File: src/rtl/br_update_gen.sv
// br_update_gen: turns resolved branches and commit redirects into registered predictor updates.
package br_update_pkg;
   localparam int LPHT_IDX_W = 16;
   typedef struct packed {
      logic                  flush;
      logic [29:0]           br_target;
      logic [29:0]           pc;
      logic [1:0]            br_type;
      logic                  br_taken;
      logic                  btb_update;
      logic                  lpht_update;
      logic [1:0]            lphr;
      logic [LPHT_IDX_W-1:0] lphr_index;
   } bpu_update_t;
endpackage

module br_update_gen
   import br_update_pkg::*;
#(
   parameter int LPHT_ADDR_WIDTH = 5
) (
   input  logic                       clk,
   input  logic                       rst,
   input  logic                       stall_i,
   input  logic                       valid_i,
   input  logic                       epoch_i,
   input  logic                       is_br_i,
   input  logic [1:0]                 br_type_i,
   input  logic [29:0]                pc_i,
   input  logic                       act_taken_i,
   input  logic [29:0]                act_target_i,
   input  logic                       pred_taken_i,
   input  logic [29:0]                pred_target_i,
   input  logic [1:0]                 pred_lphr_i,
   input  logic [LPHT_ADDR_WIDTH-1:0] pred_lphr_index_i,
   input  logic                       ext_flush_i,
   input  logic [29:0]                ext_target_i,
   output bpu_update_t                update_o,
   output logic                       epoch_o,
   output logic [31:0]                br_cnt_o,
   output logic [31:0]                miss_cnt_o
);
   logic        epoch_q, accept, br_acc, mis;
   logic [1:0]  lphr_n;
   bpu_update_t nxt;

   assign epoch_o = epoch_q;

   // pc/br_type/lphr_index hold the last accepted resolution; everything else pulses
   always_comb begin
      accept = valid_i & ~stall_i & (epoch_i == epoch_q) & ~ext_flush_i;
      br_acc = accept & is_br_i;
      mis = accept & (is_br_i ? (act_taken_i != pred_taken_i) | (act_taken_i & (act_target_i != pred_target_i))
                              : pred_taken_i);
      lphr_n = act_taken_i ? (&pred_lphr_i ? 2'd3 : pred_lphr_i + 2'd1)
                           : (|pred_lphr_i ? pred_lphr_i - 2'd1 : 2'd0);
      nxt = '0;
      nxt.flush = ext_flush_i | mis;
      nxt.br_target = ext_flush_i ? ext_target_i : !mis ? 30'd0 : (is_br_i & act_taken_i) ? act_target_i : pc_i + 30'd1;
      nxt.pc = accept ? pc_i : update_o.pc;
      nxt.br_type = accept ? br_type_i : update_o.br_type;
      nxt.lphr_index = accept ? LPHT_IDX_W'(pred_lphr_index_i) : update_o.lphr_index;
      nxt.br_taken = br_acc & act_taken_i;
      nxt.btb_update = br_acc & act_taken_i & mis;
      nxt.lpht_update = br_acc & (br_type_i == 2'd0);
      nxt.lphr = nxt.lpht_update ? lphr_n : 2'd0;
   end

   always_ff @(posedge clk) begin
      if (rst) begin
         update_o   <= '0;
         epoch_q    <= 1'b0;
         br_cnt_o   <= '0;
         miss_cnt_o <= '0;
      end else begin
         update_o   <= nxt;
         epoch_q    <= epoch_q ^ nxt.flush;
         br_cnt_o   <= br_cnt_o + 32'(br_acc);
         miss_cnt_o <= miss_cnt_o + 32'(mis);
      end
   end
endmodule

File: config.mk
export PLATFORM = ihp-sg13g2
export DESIGN_NAME = br_update_gen
export DESIGN_NICKNAME = d
export VERILOG_FILES = /design/src/rtl/br_update_gen.sv
export SDC_FILE = /design/constraint.sdc
export NUM_CORES = 1
export LEC_CHECK = 0
export BUFFER_PORTS_ARGS = -buffer_cell sg13g2_buf_2
export CAP_MARGIN = 20
export CORE_MARGIN = 20
export CORE_UTILIZATION = 45
export DETAILED_ROUTE_END_ITERATION = 8
export MAX_ROUTING_LAYER = Metal4
export PLACE_DENSITY = 0.72
export SLEW_MARGIN = 10
export SYNTH_ARGS = -nofsm -noshare
export SYNTH_HDL_FRONTEND = slang
export SYNTH_SLANG_ARGS = --single-unit
File: constraint.sdc
create_clock -name clk -period 2.1 [get_ports clk]
set_clock_uncertainty 0.05 [all_clocks]
set_input_delay 0.315 -clock clk [delete_from_list [all_inputs] [get_ports clk]]
set_output_delay 0.315 -clock clk [all_outputs]
set_load 0.01 [all_outputs]
==> results of run 1 <==
[worst max-delay path by stage]
stage	start	end	slack [ns]	cells past startpoint
after global routing	epoch_o	miss_cnt_o[26]	0.03	7
after floorplan	ext_flush_i	br_cnt_o[18]	0.54	10
after CTS	epoch_o	miss_cnt_o[26]	0.21	7
final	epoch_o	miss_cnt_o[26]	0.28	7
after detailed placement	epoch_i	miss_cnt_o[26]	0.1	8
after global placement	epoch_i	miss_cnt_o[27]	0.12	8
[area by class of cell]
| cell class | instances | area, um^2 | share of cell area [%] |
|---|---|---|---|
| Sequential cell | 138 | 6760 | 35.25 |
| Clock buffer | 49 | 1504 | 7.844 |
| Timing Repair Buffer | 348 | 3063 | 15.97 |
| Clock inverter | 10 | 54.43 | 0.2838 |
| Multi-Input combinational cell | 654 | 6539 | 34.10 |
| Tie cell | 149 | 1081 | 5.639 |
| Inverter | 32 | 174.2 | 0.9083 |
[logic make-up (layout without fill, tap and decap cells)]
kind of cell,after synthesis,count (layout),share of synthesized area (%)
muxes,9,9,1.147
and+or+nand+nor,400,400,25.45
other,2,149,0.1019
buffers and inverters,113,439,6.499
xor gates and xnor gates,88,88,8.971
AOI/OAI and AO/OA,157,157,10.36
DFF,138,138,47.48
[power groups by stage]
| stage | Combinational, W | Sequential (W) | Clock (W) |
|---|---|---|---|
| floorplan | 0.000211 | 0.00367 | 0 |
| global placement | 0.000434 | 0.00366 | 0 |
| detailed placement | 0.000438 | 0.00366 | 0 |
| CTS | 0.000440 | 0.00363 | 0.00328 |
| global route | 0.000492 | 0.00364 | 0.00341 |
| finish | 0.000446 | 0.00363 | 0.00325 |
[per-stage QoR]
step	util [%]	instances	worst slack [ns]
after floorplan	-	1054	0.5421
after global placement	57.05	1321	0.1212
after detailed placement	57.05	1321	0.09812
after CTS	62.10	1380	0.2109
after global routing	62.10	1380	0.02857
final	62.10	1380	0.2794
[synth_stat cells]
cell,instances
mux2_1,9
a22oi_1,5
nor4_1,17
xnor2_1,55
nor3_2,8
dfrbpq_1,138
a21oi_1,84
o21ai_1,57
nand4_1,30
xor2_1,33
a21o_1,10
tiehi,1
and3_1,3
nor2b_1,13
inv_1,32
nand2_1,132
nor2_1,85
buf_1,47
tielo,1
nor4_2,3
nand2b_1,2
buf_4,8
or3_1,19
buf_8,4
and2_1,11
or4_1,9
and4_1,9
nor3_1,19
a221oi_1,1
nand3b_1,5
or2_1,3
buf_2,22
nand2b_2,2
nand3_1,30
[state kept, by name (all words and copies together), names as in the netlist]
signal	cells
epoch_o	1
miss_cnt_o	32
br_cnt_o	32
update_o	73
[worst max-delay path, cell delays in order, from the launching register on]
cell	delay (ns)
dfrbpq_1	0.24
xor2_1	0.18
nor4_1	0.26
and4_1	0.25
o21ai_1	0.23
buf_8	0.15
nor3_1	0.13
mux2_1	0.20
[per-layer routing]
metal | track usage (%) | wire length (um)
Metal5 | - | 0
Metal4 | 0.4719 | 1331
Metal3 | 16.98 | 17340
Metal2 | 26.78 | 20380
==> summary.md, run 1 <==
| Metric | Value |
|---|---|
| Unrepaired setup endpoints after global routing | `false` |
| Warnings, synthesis | `1` |
| Hold slack | `0.04832 ns` |
| Clk slew on worst S/H paths | `0.03 ns` |
| Routability Congestion | `0.7250` |
| Flop pwr share | `49.6%` |
| Largest net degree at the start of global routing | `17` |
| Fmax | `549.3 MHz` |
| Synth top area cells | `dfrbpq_1 47%, nand2_1 6.7%, xnor2_1 5.6%` |
| WL final | `39,060 um` |
| Die Wd | `217.9 um` |
| Total power | `0.007331 W` |
| Initial DRT Pass Iterations | `4` |
| Total CTS buffers | `49` |
| Worst setup EP type | `flop` |
| Row count | `46` |
| Ports | `287` |
| Net switching power | `0.001261 W` |
| Bufs on Longest Clock Path | `3` |
| Most frequent cells in the layout | `279 x buf_2, 138 x dfrbpq_1, 138 x tiehi, 132 x nand2_1, 85 x nor2_1` |
| Starting density of the core | `46.11%` |
| Share of cells above drive strength 1 | `24.93%` |
| Setup TNS | `0 ns` |
| Fill cell count | `1,680` |
| Core Region | `30,880 um^2` |
| Die height | `217.9 um` |
| Startpoint types | `flop` |
| Sw frac | `17.19%` |
| Hold Path Origin | `ext_target_i[13]` |
| Post-CTS setup buffer count | `0` |
| Root buf cell | `buf_8` |
| Worst endpoint data arrival time | `2.02 ns` |
| Max-fanout violation count | `1` |
| Critical path type | `reg2reg` |
| Slew margin rel. | `83.19%` |
| CTS tree | `done` |
| # nets final | `1,510` |
| Full die area | `47,470 um^2` |
| Maxcap violations | `0` |
| Final period utilization | `86.70%` |
| # H-tree levels | `5` |
| WL/cell | `28.30 um` |
| Initial antenna violation count | `0` |
| Critical path peak fanout | `7` |
| Gr usage total | `14.94%` |
| Synth Cell Area | `14,240 um^2` |
| Resize count post-CTS | `0` |
| Routed Antenna Nets | `0` |
| Worst reg2reg setup slack | `0.28 ns` |
| Fin area | `19,180 um^2` |
| Seq/Total Area, Yosys | `47.48%` |
| R2R cell count | `7` |
| Synth unique cells | `34` |
| Avg Inst Size Synth | `15.70 um^2` |
| Setup violators final | `0` |
| Yosys reg bits | `138` |
| LEAKAGE | `833.9 nW` |
| Commonest non-fill, non-tap cell in the layout | `buf_2` |
| Post-DR vias/cell | `5.478` |
| Vias after detailed routing | `7,559` |
| Dominant cell type by area after synthesis | `dfrbpq_1` |
| Top-area cell type share of the netlist area | `47.48%` |
| Count of pins over their slew limit | `0` |
| PortBufs | `275` |
| Drt drc | `0` |
| # Taps | `0` |
| CP Data Required Time | `2.30 ns` |
| Worst Tran Pin Value | `0.4214 ns` |
| Cell Int Power | `0.006070 W` |
| Hold Path End | `update_o[66]` |
| Final min period | `1.821 ns` |
| Post-DP HPWL | `32,280 um` |
| Post-DP Area | `17,620 um^2` |
| Hold depth | `3` |
| RR Startpoint | `epoch_o` |
| Peak supply drop | `27.16 mV` |
| R2r endpoint | `miss_cnt_o[26]` |
| Cts hold-fix bufs | `0` |
| Clk sink count | `138` |
| Worst hold path type | `in2reg` |
| Violated checks | `max-fanout violations` |
| Status | `complete, but fails checks` |
| Clock power frac | `44.3%` |
| Logic gate share of total power | `6.1%` |
| Vias in the first global route | `7,825` |
| Skew-Pair Late Insertion Delay | `0.38 ns` |
| First-pass GRT wire length | `57,350 um` |
| DR iter-0 viols | `377` |
| # diodes | `0` |
| Syn Inst Count | `907` |
| Endpoints failing hold | `0` |
| Power Dens Cells | `382.3 nW/um^2` |
| GR Overflow Total | `0` |
| Layout area overhead | `34.67%` |
Note: power is estimated with default switching activity, not from simulation.
==> run 2, diff against run 1 <==
Settings changed: ABC_AREA set to 1, CAP_MARGIN 20 to not set, PLACE_DENSITY 0.72 to 0.74.
==> run 2 against run 1 <==
Die area shrank 7.1%. Sequential power is essentially flat. Synthesized cell count shrank 5.2%. Count of clock-buffer cells in the layout is the same. Clock power is essentially flat. Critical path depth grew 11. Via count grew 5.0%. Non-clock buffer count grew 183. Sequential share of layout area shrank 1.4 points. The flow finishes with violations (max-fanout violations, negative setup slack). Total power grew 0.49%. Largest power group unchanged. Fmax shrank 32%.
==> summary.md, run 2 <==
| Metric | Value |
|---|---|
| Status | `complete, but fails checks (unchanged)` |
| Violated checks | `max-fanout violations, negative setup slack (was max-fanout violations)` |
| Maxcap violations | `0 (unchanged)` |
| Post-DP HPWL | `29,820 um (was 32,280 um)` |
| GR Overflow Total | `0 (unchanged)` |
| Slew margin rel. | `83.87% (was 83.19%)` |
| Final min period | `2.692 ns (was 1.821 ns)` |
| Worst endpoint data arrival time | `2.89 ns (was 2.02 ns)` |
| Synth unique cells | `31 (was 34)` |
| Slowest-stage cell, CP | `dfrbpq_2 (was nor4_1)` |
| # diodes | `0 (unchanged)` |
| First-pass GRT wire length | `57,280 um (was 57,350 um)` |
| Starting density of the core | `46.15% (was 46.11%)` |
| Crit-path cells | `xnor2_1 -> nand3_1 -> nor3_2 -> nand4_1 -> buf_1 -> nor3_2 -> nand4_1 -> nor3_2 -> nand4_1 -> nor3_2 -> nand4_1 -> nor3_2 -> nand4_1 -> buf_4 -> nor3_2 -> nand3_1 -> nand2b_2 -> nor2b_2 (was xor2_1 -> nor4_1 -> and4_1 -> o21ai_1 -> buf_8 -> nor3_1 -> mux2_1)` |
| CP peak stage delay | `0.20 ns (was 0.26 ns)` |
| Worst hold path type | `in2reg (unchanged)` |
| Die height | `210.0 um (was 217.9 um)` |
| CTS tree | `done (unchanged)` |
| Worst setup path startpoint | `epoch_o (unchanged)` |
| Clk sink count | `138 (unchanged)` |
| Predominant post-synthesis flop cell | `dfrbpq_1 (unchanged)` |
| Top-count cell post-synth | `dfrbpq_1 (unchanged)` |
| Yosys reg bits | `138 (unchanged)` |
| Fill cell count | `1,398 (was 1,680)` |
| Initial antenna violation count | `0 (unchanged)` |
| Vias in the first global route | `8,194 (was 7,825)` |
| Layout area overhead | `53.59% (was 34.67%)` |
| # H-tree levels | `5 (unchanged)` |
| Die Wd | `210.0 um (was 217.9 um)` |
| Hold Path Origin | `rst (was ext_target_i[13])` |
| WL final | `38,790 um (was 39,060 um)` |
| Gr usage total | `15.92% (was 14.94%)` |
| Synth Cell Area | `13,010 um^2 (was 14,240 um^2)` |
| WL/cell | `25.03 um (was 28.30 um)` |
| Most used cell, CP | `nor3_2` |
| DR iter-0 viols | `452 (was 377)` |
| PortBufs | `275 (unchanged)` |
| Startpoint types | `flop (unchanged)` |
| Avg Inst Size Synth | `15.12 um^2 (was 15.70 um^2)` |
| Power Dens Cells | `368.9 nW/um^2 (was 382.3 nW/um^2)` |
| Vias after detailed routing | `7,938 (was 7,559)` |
| Warnings, synthesis | `1 (unchanged)` |
| Count of pins over their slew limit | `0 (unchanged)` |
| Hold slack | `0.06837 ns (was 0.04832 ns)` |
| Max-fanout violation count | `1 (unchanged)` |
| Seq/Total Area, Yosys | `51.98% (was 47.48%)` |
| Fmax | `371.5 MHz (was 549.3 MHz)` |
| Clk slew on worst S/H paths | `0.03 ns (about the same)` |
| Largest net degree at the start of global routing | `17 (unchanged)` |
| Ports | `287 (unchanged)` |
| Syn Inst Count | `860 (was 907)` |
| CP Data Required Time | `2.29 ns (was 2.30 ns)` |
| Root buf cell | `buf_8 (unchanged)` |
| Core Region | `28,180 um^2 (was 30,880 um^2)` |
| Initial DRT Pass Iterations | `4 (unchanged)` |
| # Taps | `0 (unchanged)` |
| Peak supply drop | `7.750 mV (was 27.16 mV)` |
| Skew-Pair Late Insertion Delay | `0.37 ns (was 0.38 ns)` |
| Worst Tran Pin Value | `0.4044 ns (was 0.4214 ns)` |
| # nets final | `1,680 (was 1,510)` |
| Biggest register | `update_o (unchanged)` |
| RR Startpoint | `epoch_o (unchanged)` |
| Critical path peak fanout | `4 (was 7)` |
| Dominant cell type by area after synthesis | `dfrbpq_1 (unchanged)` |
| Most frequent cells in the layout | `294 x buf_2, 231 x buf_1, 138 x tiehi, 137 x dfrbpq_1, 116 x inv_1 (was 279 x buf_2, 138 x dfrbpq_1, 138 x tiehi, 132 x nand2_1, 85 x nor2_1)` |
| Synth top area cells | `dfrbpq_1 52%, a21oi_1 7.1%, o21ai_1 5.5% (was dfrbpq_1 47%, nand2_1 6.7%, xnor2_1 5.6%)` |
| Row count | `44 (was 46)` |
| Critical path type | `reg2reg (unchanged)` |
| Full die area | `44,100 um^2 (was 47,470 um^2)` |
| Post-DR vias/cell | `5.121 (was 5.478)` |
| Unrepaired setup endpoints after global routing | `true (was false)` |
| Synth top cells by count | `138 x dfrbpq_1, 116 x inv_1, 102 x a21oi_1 (was 138 x dfrbpq_1, 132 x nand2_1, 85 x nor2_1)` |
| Share of cells above drive strength 1 | `28.71% (was 24.93%)` |
| LEAKAGE | `642.5 nW (was 833.9 nW)` |
| Total CTS buffers | `49 (unchanged)` |
| Max reg flops | `73 (unchanged)` |
| Drt drc | `0 (unchanged)` |
| Routed Antenna Nets | `0 (unchanged)` |
| Setup ws final | `-0.5920 ns (was 0.2794 ns)` |
| Setup TNS | `-10.92 ns (was 0 ns)` |
| Final period utilization | `128.2% (was 86.70%)` |
| Setup violators final | `40 (was 0)` |
| Commonest non-fill, non-tap cell in the layout | `buf_2 (unchanged)` |
| Post-Layout Cell Count | `1,550 (was 1,380)` |
| Worst setup EP type | `flop (unchanged)` |
| Endpoints failing hold | `0 (unchanged)` |
| Largest regs | `update_o (73), br_cnt_o (32), miss_cnt_o (32) (unchanged)` |
| Routability Congestion | `0.7856 (was 0.7250)` |
| Top-area cell type share of the netlist area | `51.98% (was 47.48%)` |
| Bufs on Longest Clock Path | `3 (unchanged)` |
| Placed cells | `1,407 (was 1,321)` |
==> run 2: cell count changes after synthesis, sizes merged, moves of 18 or more <==
cell   before  now
inv        32  118
nor3       27   70
xnor2      55   20
buf        81   47
nand2     132   98
o21ai      57   79
or3        19    0
a21oi      84  102
==> run 2: kinds of logic (layout without fill, tap and decap cells) <==
family                    after synthesis  in the layout  synth area share (%)
and+or+nand+nor                       322            322                 21.15
buffers and inverters                 165            708                 8.664
other                                   2            149                0.1116
DFF                                   138            138                 51.98
xor gates and xnor gates               36             36                 4.018
AOI/OAI and AO/OA                     197            197                 14.07
==> run 2: area by class of cell <==
type	instances	area, um^2	area share, %
sequential	138	6762	33.85
timing repair buffer	531	4498	22.52
inverter	118	671.3	3.361
clock buffer	49	1504	7.530
clock inverter	10	54.43	0.2725
tie	149	1081	5.414
multi-input combinational	555	5403	27.05
==> run 2: report_power, final <==
part	total, W	switching (W)	internal, W
combinational	0.000461	0.000266	0.000195
clock	0.00325	0.000979	0.00227
sequential	0.00366	0.0000178	0.00364
==> run 2: stage by stage <==
step / instance area, um^2 / power (W) / setup WS [ns] / util, %
after global placement: 17490 / 0.004111 / -0.5375 / 62.05
after detailed placement: 17490 / 0.004120 / -0.6796 / 62.05
final: 19970 / 0.007368 / -0.5920 / 70.88
after global routing: 19970 / 0.007582 / -0.7880 / 70.88
after floorplan: 14220 / 0.003894 / -0.6770 / -
after CTS: 20050 / 0.007380 / -0.4433 / 71.14
==> run 2: critical path: cells and delay by family (launching register included) <==
family                    cells  cell delay (ns)
xor gates and xnor gates      1             0.10
buffers and inverters         2             0.22
DFF                           1             0.20
and+or+nand+nor              15             2.00
==> run 2: worst paths after layout <==
kind	endpoint	slack, ns	cells past startpoint
setup reg to reg	br_cnt_o[31]	-0.59	18
hold / removal	miss_cnt_o[15]	0.07	2
hold reg to reg	update_o[27]	0.24	2
setup / recovery	br_cnt_o[31]	-0.59	18
==> run 2: what timing repair did <==
item | 4_1_cts | 5_1_grt
setup buffers | 127 | 36
resized for setup | 25 | 48
pin swaps | 27 | 46
setup endpoints to repair | 34 | 58
hold buffers | 0 | 0
==> run 2: layer usage <==
metal / GRT usage, % / vias up / wire (um)
Metal1: - / 4137 / -
Metal2: 29.07 / 3586 / 20110
Metal3: 17.68 / 215 / 16760
Metal4: 0.4909 / 0 / 1930
Metal5: - / - / 0
